**config.mk**
```make
export PLATFORM = ihp-sg13g2
export DESIGN_NAME = layer_mac_sequencer
export DESIGN_NICKNAME = d
export VERILOG_FILES = /design/src/rtl/layer_seq_pkg.sv /design/src/rtl/acc_requant.sv /design/src/rtl/layer_mac_sequencer.sv
export SDC_FILE = /design/constraint.sdc
export NUM_CORES = 1
export LEC_CHECK = 0
export ABC_AREA = 1
export BUFFER_PORTS_ARGS = -buffer_cell sg13g2_buf_2
export CELL_PAD_IN_SITES_DETAIL_PLACEMENT = 0
export CELL_PAD_IN_SITES_GLOBAL_PLACEMENT = 1
export CORE_ASPECT_RATIO = 0.75
export CORE_MARGIN = 22
export CORE_UTILIZATION = 35
export CTS_CLUSTER_DIAMETER = 200
export DETAILED_ROUTE_END_ITERATION = 10
export PLACE_DENSITY_LB_ADDON = 0.1
export REMOVE_ABC_BUFFERS = 1
export SLEW_MARGIN = 40
export SYNTH_ARGS = -nofsm -noshare
export SYNTH_HDL_FRONTEND = slang
export SYNTH_HIERARCHICAL = 1
export SYNTH_SLANG_ARGS = --single-unit
```
**constraint.sdc**
```tcl
create_clock -name clk -period 3.95 [get_ports clk]
set_input_delay 0.395 -clock clk [delete_from_list [all_inputs] [get_ports clk]]
set_output_delay 0.395 -clock clk [all_outputs]
set_load 0.01 [all_outputs]
```
**src/rtl/layer_seq_pkg.sv**
```systemverilog
// ----------------------------------------------------------------------------
// layer_seq_pkg : shared state encoding, datapath widths and saturation code
// Rev 1.0
// ----------------------------------------------------------------------------
`default_nettype none

package layer_seq_pkg;

  typedef enum logic [2:0] {
    ST_IDLE  = 3'd0,
    ST_LOAD  = 3'd1,
    ST_MAC   = 3'd2,
    ST_DRAIN = 3'd3,
    ST_QUANT = 3'd4,
    ST_OUT   = 3'd5
  } state_e;

  localparam int ACC_W  = 23;
  localparam int PROD_W = 16;
  localparam int BIAS_W = 16;

  localparam logic [7:0] SAT_CODE = 8'd127;

  function automatic logic [ACC_W-1:0] sext16(input logic [15:0] v);
    return {{(ACC_W-16){v[15]}}, v};
  endfunction

endpackage

`default_nettype wire

```
**src/rtl/acc_requant.sv**
```systemverilog
// ----------------------------------------------------------------------------
// acc_requant : 23-bit accumulator to unsigned 8-bit ReLU code (0..127)
// Rounding enabled by LAYER_SEQ_ROUND_EN; truncation otherwise.  Rev 1.0
// ----------------------------------------------------------------------------
`default_nettype none

module acc_requant
  import layer_seq_pkg::*;
(
  input  logic [ACC_W-1:0] acc,
  output logic [7:0]       code
);

`ifdef LAYER_SEQ_ROUND_EN
  always_comb begin
    // Exact half (acc[5] set, lower bits clear) rounds down.
    code = acc[13:6] + {7'd0, acc[5] & (|acc[4:0])};
    if (code[7]) begin
      code = SAT_CODE;
    end
    if (acc[ACC_W-1]) begin
      code = 8'd0;
    end else if (|acc[21:13]) begin
      code = SAT_CODE;
    end
  end
`else
  logic unused_lsbs;
  assign unused_lsbs = ^acc[5:0];

  always_comb begin
    code = acc[13:6];
    if (acc[ACC_W-1]) begin
      code = 8'd0;
    end else if (|acc[21:13]) begin
      code = SAT_CODE;
    end
  end
`endif

endmodule

`default_nettype wire

```
**src/rtl/layer_mac_sequencer.sv**
```systemverilog
// ----------------------------------------------------------------------------
// layer_mac_sequencer : schedules all neurons of a layer over one shared 8x8 MAC
// Rounding selected by LAYER_SEQ_ROUND_EN (inside acc_requant).  Rev 1.0
// ----------------------------------------------------------------------------
`default_nettype none

module layer_mac_sequencer
  import layer_seq_pkg::*;
#(
  parameter int NUM_INPUTS  = 15,
  parameter int NUM_NEURONS = 16,
  localparam int JW = (NUM_INPUTS > 1) ? $clog2(NUM_INPUTS) : 1,
  localparam int NW = (NUM_NEURONS > 1) ? $clog2(NUM_NEURONS) : 1,
  localparam int WW = (NUM_INPUTS * NUM_NEURONS > 1) ? $clog2(NUM_INPUTS * NUM_NEURONS) : 1
) (
  input  logic              clk,
  input  logic              reset,
  input  logic              start,
  output logic              busy,
  output logic              done,
  output logic [JW-1:0]     act_addr,
  output logic [WW-1:0]     w_addr,
  output logic [NW-1:0]     bias_addr,
  input  logic signed [7:0] act_rdata,
  input  logic signed [7:0] w_rdata,
  input  logic signed [15:0] bias_rdata,
  output logic              out_valid,
  input  logic              out_ready,
  output logic [NW-1:0]     out_idx,
  output logic [7:0]        out_data
);

  localparam logic [JW-1:0] LAST_J = JW'(NUM_INPUTS - 1);
  localparam logic [NW-1:0] LAST_N = NW'(NUM_NEURONS - 1);

  state_e            state_q, state_d;
  logic [NW-1:0]     n_q, n_d;
  logic [JW-1:0]     j_q, j_d;
  logic [WW-1:0]     w_base_q, w_base_d;
  logic [ACC_W-1:0]  acc_q, acc_d;
  logic              out_valid_q, out_valid_d;
  logic [NW-1:0]     out_idx_q, out_idx_d;
  logic [7:0]        out_data_q, out_data_d;
  logic              done_q, done_d;

  logic signed [PROD_W-1:0] prod;
  logic [7:0]               quant_code;

  // Memory data arrives one cycle after its address, so the product
  // consumed in MAC cycle j belongs to index j-1.
  assign prod = act_rdata * w_rdata;

  acc_requant u_requant (
    .acc  (acc_q),
    .code (quant_code)
  );

  always_comb begin
    state_d     = state_q;
    n_d         = n_q;
    j_d         = j_q;
    w_base_d    = w_base_q;
    acc_d       = acc_q;
    out_valid_d = out_valid_q;
    out_idx_d   = out_idx_q;
    out_data_d  = out_data_q;
    done_d      = 1'b0;

    case (state_q)
      ST_IDLE: begin
        // A start coinciding with the done pulse belongs to the finished run.
        if (start && !done_q) begin
          state_d  = ST_LOAD;
          n_d      = '0;
          w_base_d = '0;
        end
      end
      ST_LOAD: begin
        j_d     = '0;
        state_d = ST_MAC;
      end
      ST_MAC: begin
        if (j_q == '0) begin
          acc_d = sext16(bias_rdata);
        end else begin
          acc_d = acc_q + sext16(prod);
        end
        if (j_q == LAST_J) begin
          state_d = ST_DRAIN;
        end else begin
          j_d = j_q + JW'(1);
        end
      end
      ST_DRAIN: begin
        acc_d   = acc_q + sext16(prod);
        state_d = ST_QUANT;
      end
      ST_QUANT: begin
        out_data_d  = quant_code;
        out_idx_d   = n_q;
        out_valid_d = 1'b1;
        state_d     = ST_OUT;
      end
      ST_OUT: begin
        if (out_ready) begin
          out_valid_d = 1'b0;
          if (n_q == LAST_N) begin
            done_d  = 1'b1;
            state_d = ST_IDLE;
          end else begin
            n_d      = n_q + NW'(1);
            w_base_d = w_base_q + WW'(NUM_INPUTS);
            state_d  = ST_LOAD;
          end
        end
      end
      default: begin
        state_d = ST_IDLE;
      end
    endcase
  end

  always_ff @(posedge clk) begin
    if (reset) begin
      state_q     <= ST_IDLE;
      n_q         <= '0;
      j_q         <= '0;
      w_base_q    <= '0;
      acc_q       <= '0;
      out_valid_q <= 1'b0;
      out_idx_q   <= '0;
      out_data_q  <= '0;
      done_q      <= 1'b0;
    end else begin
      state_q     <= state_d;
      n_q         <= n_d;
      j_q         <= j_d;
      w_base_q    <= w_base_d;
      acc_q       <= acc_d;
      out_valid_q <= out_valid_d;
      out_idx_q   <= out_idx_d;
      out_data_q  <= out_data_d;
      done_q      <= done_d;
    end
  end

  assign busy      = (state_q != ST_IDLE);
  assign done      = done_q;
  assign out_valid = out_valid_q;
  assign out_idx   = out_idx_q;
  assign out_data  = out_data_q;

  assign act_addr  = (state_q == ST_MAC)  ? j_q : '0;
  assign w_addr    = (state_q == ST_MAC)  ? (w_base_q + WW'(j_q)) : '0;
  assign bias_addr = (state_q == ST_LOAD) ? n_q : '0;

endmodule

`default_nettype wire

```
==> impl.org, run 1 <==
** Status
- The run finished with clean final reports.

** Final layout
- In the final layout, flip-flops and latches occupy 2740 um^2.
- In the final layout, the multi-input gates occupy 7860 um^2.
- For this run, the share of the core covered by cells in the final layout is approximately two fifths.
- Final cell count without fillers :: approximately 1200
- Synth-to-layout area growth :: 8.15%
- The post-route netlist has around an eighth of its cells at a drive strength greater than 1.
- Count of filler cells inserted in the layout :: 2357
- Antenna Diode Count :: 0
- Nets@finish :: around 1200
- Design area :: 12900 um^2

** Placed design
- Once placement finished, the instance area stood at ~13000 um^2.
- Number of placed instances, taps included :: about 1200
- Buffers placed on the I/O ports in this run total 66.
- The congestion estimate from routability-driven global placement came to between 0.4 and 0.5.
- Place WS :: approximately 140 ps
- Detailed placement ended at an HPWL of 20.3 mm.

** Timing
- Unrepaired setup endpoints after global routing :: no
- Number of max-fanout violations in the final report :: 0
- Pins over their slew limit :: 0
- Setup tns final :: 0 ps
- For the pin with the worst max-slew slack, the measured transition is around 430 ps.
- Min Tclk post-route :: approximately 3600 ps
- In the finished design, the share of the clock period the worst path needs comes to a little over 90%.
- Hold slack :: between 200 and 300 ps
- In the post-route analysis, the smallest setup slack over all paths is ~370 ps.
- Derived from the worst setup path, the maximum achievable clock frequency is ~0.28 GHz.
- The number of hold violations in the final report is 0.
- Worst relative slew slack :: 82.7%
- For the final database, setup skew stands at 4.71 ps.
- Final setup violation count :: 0

** Floorplanning
- Core area :: ~34000 um^2
- From left edge to right edge, the die measures about 260 um.
- Placement row count :: 42
- Number of I/O pins :: 67
- DIE AREA :: 52600 um^2
- For this configuration, the core starts out at a cell density of a little over a third.
- Across the placement rows, the number of tap cells is 0.
- Die height :: approximately 200 um

** Setup path
- Element type at the critical path start :: input port
- The cell that appears most often on the critical path is nand2_2.
- Data on the critical path is required at its endpoint by about 4000 ps.
- The startpoint identified for the worst register-to-register timing path is acc_q[1].
- The worst setup path is of the input port to flip-flop kind.
- Max stage delay cell, worst path :: o21ai_1
- Arr. time, crit path :: approximately 3600 ps
- Along the worst path, the maximum fanout reaches 6.
- In this run the worst setup path begins at w_rdata[0].
- Type of destination of the critical path :: flip-flop
- Number of cells on the worst reg-to-reg path :: 33
- On the worst path, the slowest cell contributes a delay of 190 ps.

** Clock tree
- After clock tree synthesis, the clock-pin slew on the worst setup and hold paths is 40 ps.
- The H-tree was split into 3 levels.
- Clock Sinks :: 56
- CTS Hold Buffers Added :: 0
- In this run the deepest clock path goes through 2 buffers.
- Root buffer cell :: buf_8
- For the worst-skew pair, the clock arrives at the later sink with an insertion delay of between 150 and 200 ps.
- TritonCTS built the clock tree.
- Buffers inserted during clock tree synthesis total 9.

** Logic synthesis
- Number of cells produced by synthesis :: approximately 1100
- Yosys attributes the largest share of cell area to dfrbpq_1 23%, xnor2_1 10%, nand2_1 9.9%.
- The mapped netlist covers ~12000 um^2.
- Averaged over all synthesized cells, the footprint is approximately 11 um^2.
- Yosys printed 4 warnings.
- For this run, the leading register cell type out of synthesis is dfrbpq_1.
- Most area-hungry cell type in the Yosys netlist :: dfrbpq_1
- Top cells by instance count after synthesis :: 163 x nand2_1, 131 x inv_1, 109 x nor2_1, 86 x a21oi_1, 85 x xnor2_1
- Yosys instantiated no cell more often than nand2_1.
- In this run the biggest area consumer among cell types represents between 20 and 25% of the synthesized area.
- The netlist uses 32 different library cells.
- Of the synthesized area, sequential elements account for 22.9%.
- The synthesized design contains 56 register bits.

** Detailed routing
- After detailed routing, the average wire length per cell comes to between 20 and 25 um.
- Remaining antenna violation count :: 0
- Drt first pass iters :: 4
- Detailed-route via count :: 6323
- For this run, design rule violations remaining after detail routing come to 0.
- After detailed routing, the total wire length is 23.8 mm.
- Initial DRC count :: 192
- Per-cell via count in the routed design :: 5.33

** Power
- Switching Fraction :: 41.9%
- Internal power comes to 1.75 mW.
- NetSw :: between 1 and 1.5 mW
- PD cells :: between 200 and 250 nW/um^2
- Relative contribution of the clock network to total power :: between 10% and 20%
- IR analysis of the VDD net gives a maximum drop of roughly 7.5 mV.
- Combinational cell fraction of total power :: between 50% and 60%
- Overall power after layout :: between 3 and 4 mW
- For this design the static power due to leakage is approximately 1300 nW.
- Share of total power in sequential cells :: a little under a third

** Worst hold path
- Cell depth of the worst min-delay path :: 2
- Path category of the worst min-delay check :: flip-flop to flip-flop
- The startpoint identified for the worst hold timing path is w_base_q[7].

** GRT
- Residual overflow from global routing :: 0
- Across every metal layer, demand over resource in global routing totals 6.18%.
- Via count of the first global-routing pass :: approximately 6600
- Number of antenna violations at the first check in global routing :: 0
- Entering global routing, the biggest net connects 9 pins.
- The first global-routing pass estimated between 30 and 40 mm of wire.

** Run
- The tool flagged a number of max-cap violations equal to 0.
-- layer usage --
metal | GRT usage [%] | share of wire [%] | wire length, um | vias up
Metal5 | 0 | 0 | 0 | -
Metal4 | 0 | 0.64 | 152 | 0
Metal3 | 11.4 | 49 | 11700 | 38
Metal2 | 13.4 | 50 | 11900 | 2692
Metal1 | - | - | - | 3593
-- flip-flops by register name (all words and copies together) (netlist names) --
| signal | count |
|---|---|
| acc_q | 23 |
| done | 1 |
| out_idx | 4 |
| j_q | 4 |
| state_q | 3 |
| w_base_q | 8 |
| out_data | 8 |
| out_valid | 1 |
| n_q | 4 |
-- worst max-delay path: cells and delay by family --
| kind | cells | cell delay, ps |
|---|---|---|
| AND/OR/NAND/NOR | 26 | 1920 |
| XOR/XNOR | 4 | 620 |
| AO/OA/AOI/OAI | 4 | 490 |
| buffers and inverters | 2 | 210 |
-- power groups by stage --
| stage | Sequential [mW] | Clock, mW | Combinational [mW] |
|---|---|---|---|
| finish | 0.909 | 0.313 | 1.78 |
| global route | 0.918 | 0.346 | 2.01 |
| CTS | 0.911 | 0.325 | 1.77 |
| detailed placement | 0.919 | 0 | 1.76 |
| global placement | 0.920 | 0 | 1.77 |
| floorplan | 0.907 | 0 | 1.42 |
-- final timing paths --
| path | end | slack (ps) |
|---|---|---|
| max | acc_q[22] | 370 |
| min | w_base_q[7] | 290 |
| max reg2reg | acc_q[22] | 1110 |
| min reg2reg | w_base_q[7] | 290 |
-- layout by cell type, fill, tap and decap left out, drive strengths merged --
cell type  synthesis  routed
a21o              15      15
a21oi             89      89
a221oi             7       7
a22oi              6       6
and2               8       8
buf               37     117
dfrbpq            56      56
inv              138     138
nand2            221     221
nand2b            22      22
nand3             67      67
nand3b             5       5
nand4              3       3
nor2             116     116
nor2b             28      28
nor3              30      30
o21ai             75      75
or2                6       6
tiehi              1      56
tielo              1       1
xnor2             85      85
xor2              36      36
-- timing repair --
item	in CTS	in global routing
hold endpoints to repair	0	0
setup buffers	0	7
gates resized for setup	0	6
endpoints found under the setup margin	0	4
-- cell families after synthesis --
| kind of cell | Yosys count | synth area share, % |
|---|---|---|
| buffers and inverters | 175 | 11.3 |
| DFF | 56 | 22.9 |
| and+or+nand+nor | 506 | 35.4 |
| other | 2 | 0.121 |
| AOI/OAI and AO/OA | 192 | 15.6 |
| xor gates and xnor gates | 121 | 14.7 |
-- area by class of cell --
| class | instances | share of cell area (%) |
|---|---|---|
| tie cells | 57 | 3.20 |
| repair buffers | 108 | 7.25 |
| multi-input cells | 819 | 60.7 |
| clock buffers | 9 | 1.64 |
| inverters | 138 | 5.98 |
| flip-flops and latches | 56 | 21.2 |
Note: power is estimated with default switching activity, not from simulation.
==> run 2, diff against run 1 <==
Settings changed: RECOVER_POWER from default to 100.
==> impl.org, run 2 (same netlist as run 1, synthesis figures left out) <==
** Final layout
- Max reg flops :: 23 (unchanged)
- Fraction of final layout cells with drive strength greater than 1 :: 10.3% (-2.8 points)
- Synth-to-layout area growth :: 7.64%
- The final standard cell count with taps included and fillers excluded was 1187 (unchanged).
- The total of fill cells in the finished design is 2371 (+0.59%).
- Nets@finish :: 1225 (unchanged)
- The area of combinational cells with multiple inputs came to 7860 um^2 (about the same).
- The library cell used most frequently in the layout, excluding fill and tap cells, is nand2_1.
- The register with the most flip-flops in the final layout is acc_q.
- Commonest cells after routing, fill and taps aside :: 164 x nand2_1, 131 x inv_1, 108 x nor2_1
- The area used by sequential logic in the layout is 2740 um^2 (unchanged).
- The number of antenna cells inserted came to 0 (unchanged).

** Setup path
- Flop-to-flop setup slack :: 1110 ps (about the same)
- Arr. time, crit path :: 3630 ps (about the same)
- Type of destination of the critical path :: flip-flop
- Biggest cell delay along the critical path :: 180 ps (about the same)
- Buffering stage count on the worst path with inverters included :: 2 (unchanged)
- Critical path required time :: 4000 ps (about the same)
- Among cell families on the critical path, the largest total delay comes from simple AND/OR/NAND/NOR gates.
- Max stage delay cell, worst path :: o21ai_1
- Number of cells on the worst reg-to-reg path :: 33 (unchanged)
- The endpoint identified for the worst register-to-register timing path is acc_q[22].
- The setup path with the least slack is of type input port to flip-flop.
- Startpoint of the worst-slack reg-to-reg timing path :: acc_q[1]
- Worst-path fanout max :: 6 (unchanged)
- Most prevalent standard cell on the critical path :: nand2_2
- STA classifies the critical path startpoint as an input port.

** Timing
- Setup repair after global routing left no endpoint under its margin.
- Pins over their slew limit :: 0 (unchanged)
- The worst setup slack after layout was 369 ps (+1.37 ps).
- Number of max-fanout violations in the final report :: 0 (unchanged)
- The slew at the pin closest to its max-slew limit was 433 ps (-0.702 ps).
- Worst relative slew slack :: 82.8% (about the same)
- The post-route fraction of the period consumed by the critical path came to 90.7% (about the same).
- Fmax :: 0.279 GHz (about the same)
- Setup tns final :: 0 ps (unchanged)
- Final hold violations :: 0 (unchanged)
- Final setup violation count :: 0 (unchanged)
- The setup skew after layout came to 4.52 ps (-0.191 ps).
- The final critical-path required period was 3580 ps (-1.37 ps).

** Floorplanning
- The number of tap instances is 0 (unchanged).
- Width of the chip :: 258 um (unchanged)
- Core area :: 33800 um^2 (unchanged)
- The initial core utilization came to 35.4% (unchanged).
- Die height :: 204 um (unchanged)
- The number of placed I/O pins is 67 (unchanged).
- DIE AREA :: 52600 um^2 (unchanged)
- The number of placement rows was 42 (unchanged).

** Worst hold path
- The startpoint identified for the worst hold timing path is w_base_q[7].
- Endpoint, Worst Hold :: w_base_q[7]
- Path category of the worst min-delay check :: flip-flop to flip-flop
- The worst hold path cell count came to 2 (unchanged).

** Placed design
- Detailed Place HPWL :: 20.3 mm (unchanged)
- Final GP Congestion :: 0.477 (unchanged)
- The setup slack at placement is 136 ps (unchanged).
- Number of placed instances, taps included :: 1171 (unchanged)
- The count of input and output buffers is 66 (unchanged).

** Clock tree
- Deepest clock path buffer count :: 2 (unchanged)
- The latest clock arrival within the worst-skew pair was 180 ps (about the same).
- The number of buffers added by the clock tree synthesis step was 9 (unchanged).
- The number of buffers added to fix hold violations after cts was 0 (unchanged).
- CTS tree :: built
- The number of levels the H-tree was split into came to 3 (unchanged).
- The tree is rooted in a buf_8.
- Clock edge transition at the registers on the reported setup and hold paths :: 40 ps (about the same)
- The clock sink total came to 56 (unchanged).

** Power
- Leakage power summed over all cells :: 1330 nW (about the same)
- PD cells :: 233 nW/um^2 (+0.22%)
- Worst voltage drop across the vdd grid :: 7.53 mV (about the same)

** Run
- Count of max-cap constraint violations :: 0 (unchanged)

** Detailed routing
- The number of nets with antenna violations after routing was 0 (unchanged).
- Per-cell via count in the routed design :: 5.32 (-0.11%)
- The routed length per instance came to 20.0 um (about the same).
- Routed WL :: 23.8 mm (about the same)
- The sum of routed wire segments on Metal2 was 11.9 mm (about the same).
- The Metal3 routed wirelength is 11.7 mm (about the same).
- Drt first pass iters :: 4 (unchanged)
- Initial DRC count :: 222 (+16%)
- The DRC violations left came to 0 (unchanged).
- Detailed-route via count :: 6316 (-0.11%)
- Detail Route Metal4 WL :: 157 um (+3.3%)

** GRT
- The residual overflow from global routing is 0 (unchanged).
- Total global-route track usage :: 6.18% (unchanged)
- Via count of the first global-routing pass :: 6645 (unchanged)
- Number of antenna violations at the first check in global routing :: 0 (unchanged)
- The pin count of the biggest net entering global routing was 9 (unchanged).
- First-pass GRT wire length :: 39.0 mm (unchanged)

** Status
- The flow ran to the end, and the final reports show no timing, DRC or antenna violations.
-- run 2: where the power goes --
group	total, mW	switching, mW	internal (mW)
sequential	0.909	0.0408	0.868
clock	0.313	0.143	0.168
combinational	1.77	1.07	0.705
-- run 2: through the flow --
stage | area (um^2) | hold WS (ps) | power [mW] | utilization (%)
global placement | 12600 | 284 | 2.69 | 37.4
floorplan | 11800 | 264 | 2.33 | -
detailed placement | 12600 | 287 | 2.68 | 37.4
finish | 12900 | 292 | 3.00 | 38.1
CTS | 12900 | 297 | 3.00 | 38.0
global route | 12900 | 314 | 3.27 | 38.1
-- run 2: worst max path at each step --
stage / start / cells past startpoint / endpoint
CTS: w_rdata[0] / 35 / acc_q[22]
floorplan: w_rdata[0] / 36 / acc_q[22]
global route: w_rdata[4] / 41 / acc_q[21]
finish: w_rdata[0] / 36 / acc_q[22]
global placement: w_rdata[0] / 35 / acc_q[22]
detailed placement: w_rdata[0] / 35 / acc_q[22]
-- run 2: per-layer routing --
metal	share of wire (%)	vias up	GRT usage [%]
Metal1	-	3592	-
Metal2	50	2687	13.4
Metal3	49	37	11.4
Metal4	0.66	0	0
Metal5	0	-	0
-- run 2: area by class of cell --
type | instances | area share [%]
tie | 57 | 3.21
clock buffer | 9 | 1.65
sequential | 56 | 21.3
timing repair buffer | 108 | 6.83
multi-input combinational | 819 | 61.0
inverter | 138 | 6.01
-- run 2: what timing repair did --
action / 4_1_cts / 5_1_grt
setup endpoints to repair: 0 / 4
endpoints found under the hold margin: 0 / 0
gates resized for setup: 0 / 6
setup buffers: 0 / 7
-- run 2: worst reg2reg max path, delay by kind of cell, from the launching register on --
family                    cells  stage delay [ps]
and+or+nand+nor              23             1600
xor gates and xnor gates      1              110
buffers and inverters         3              150
DFF                           1              170
AOI/OAI and AO/OA             6              680
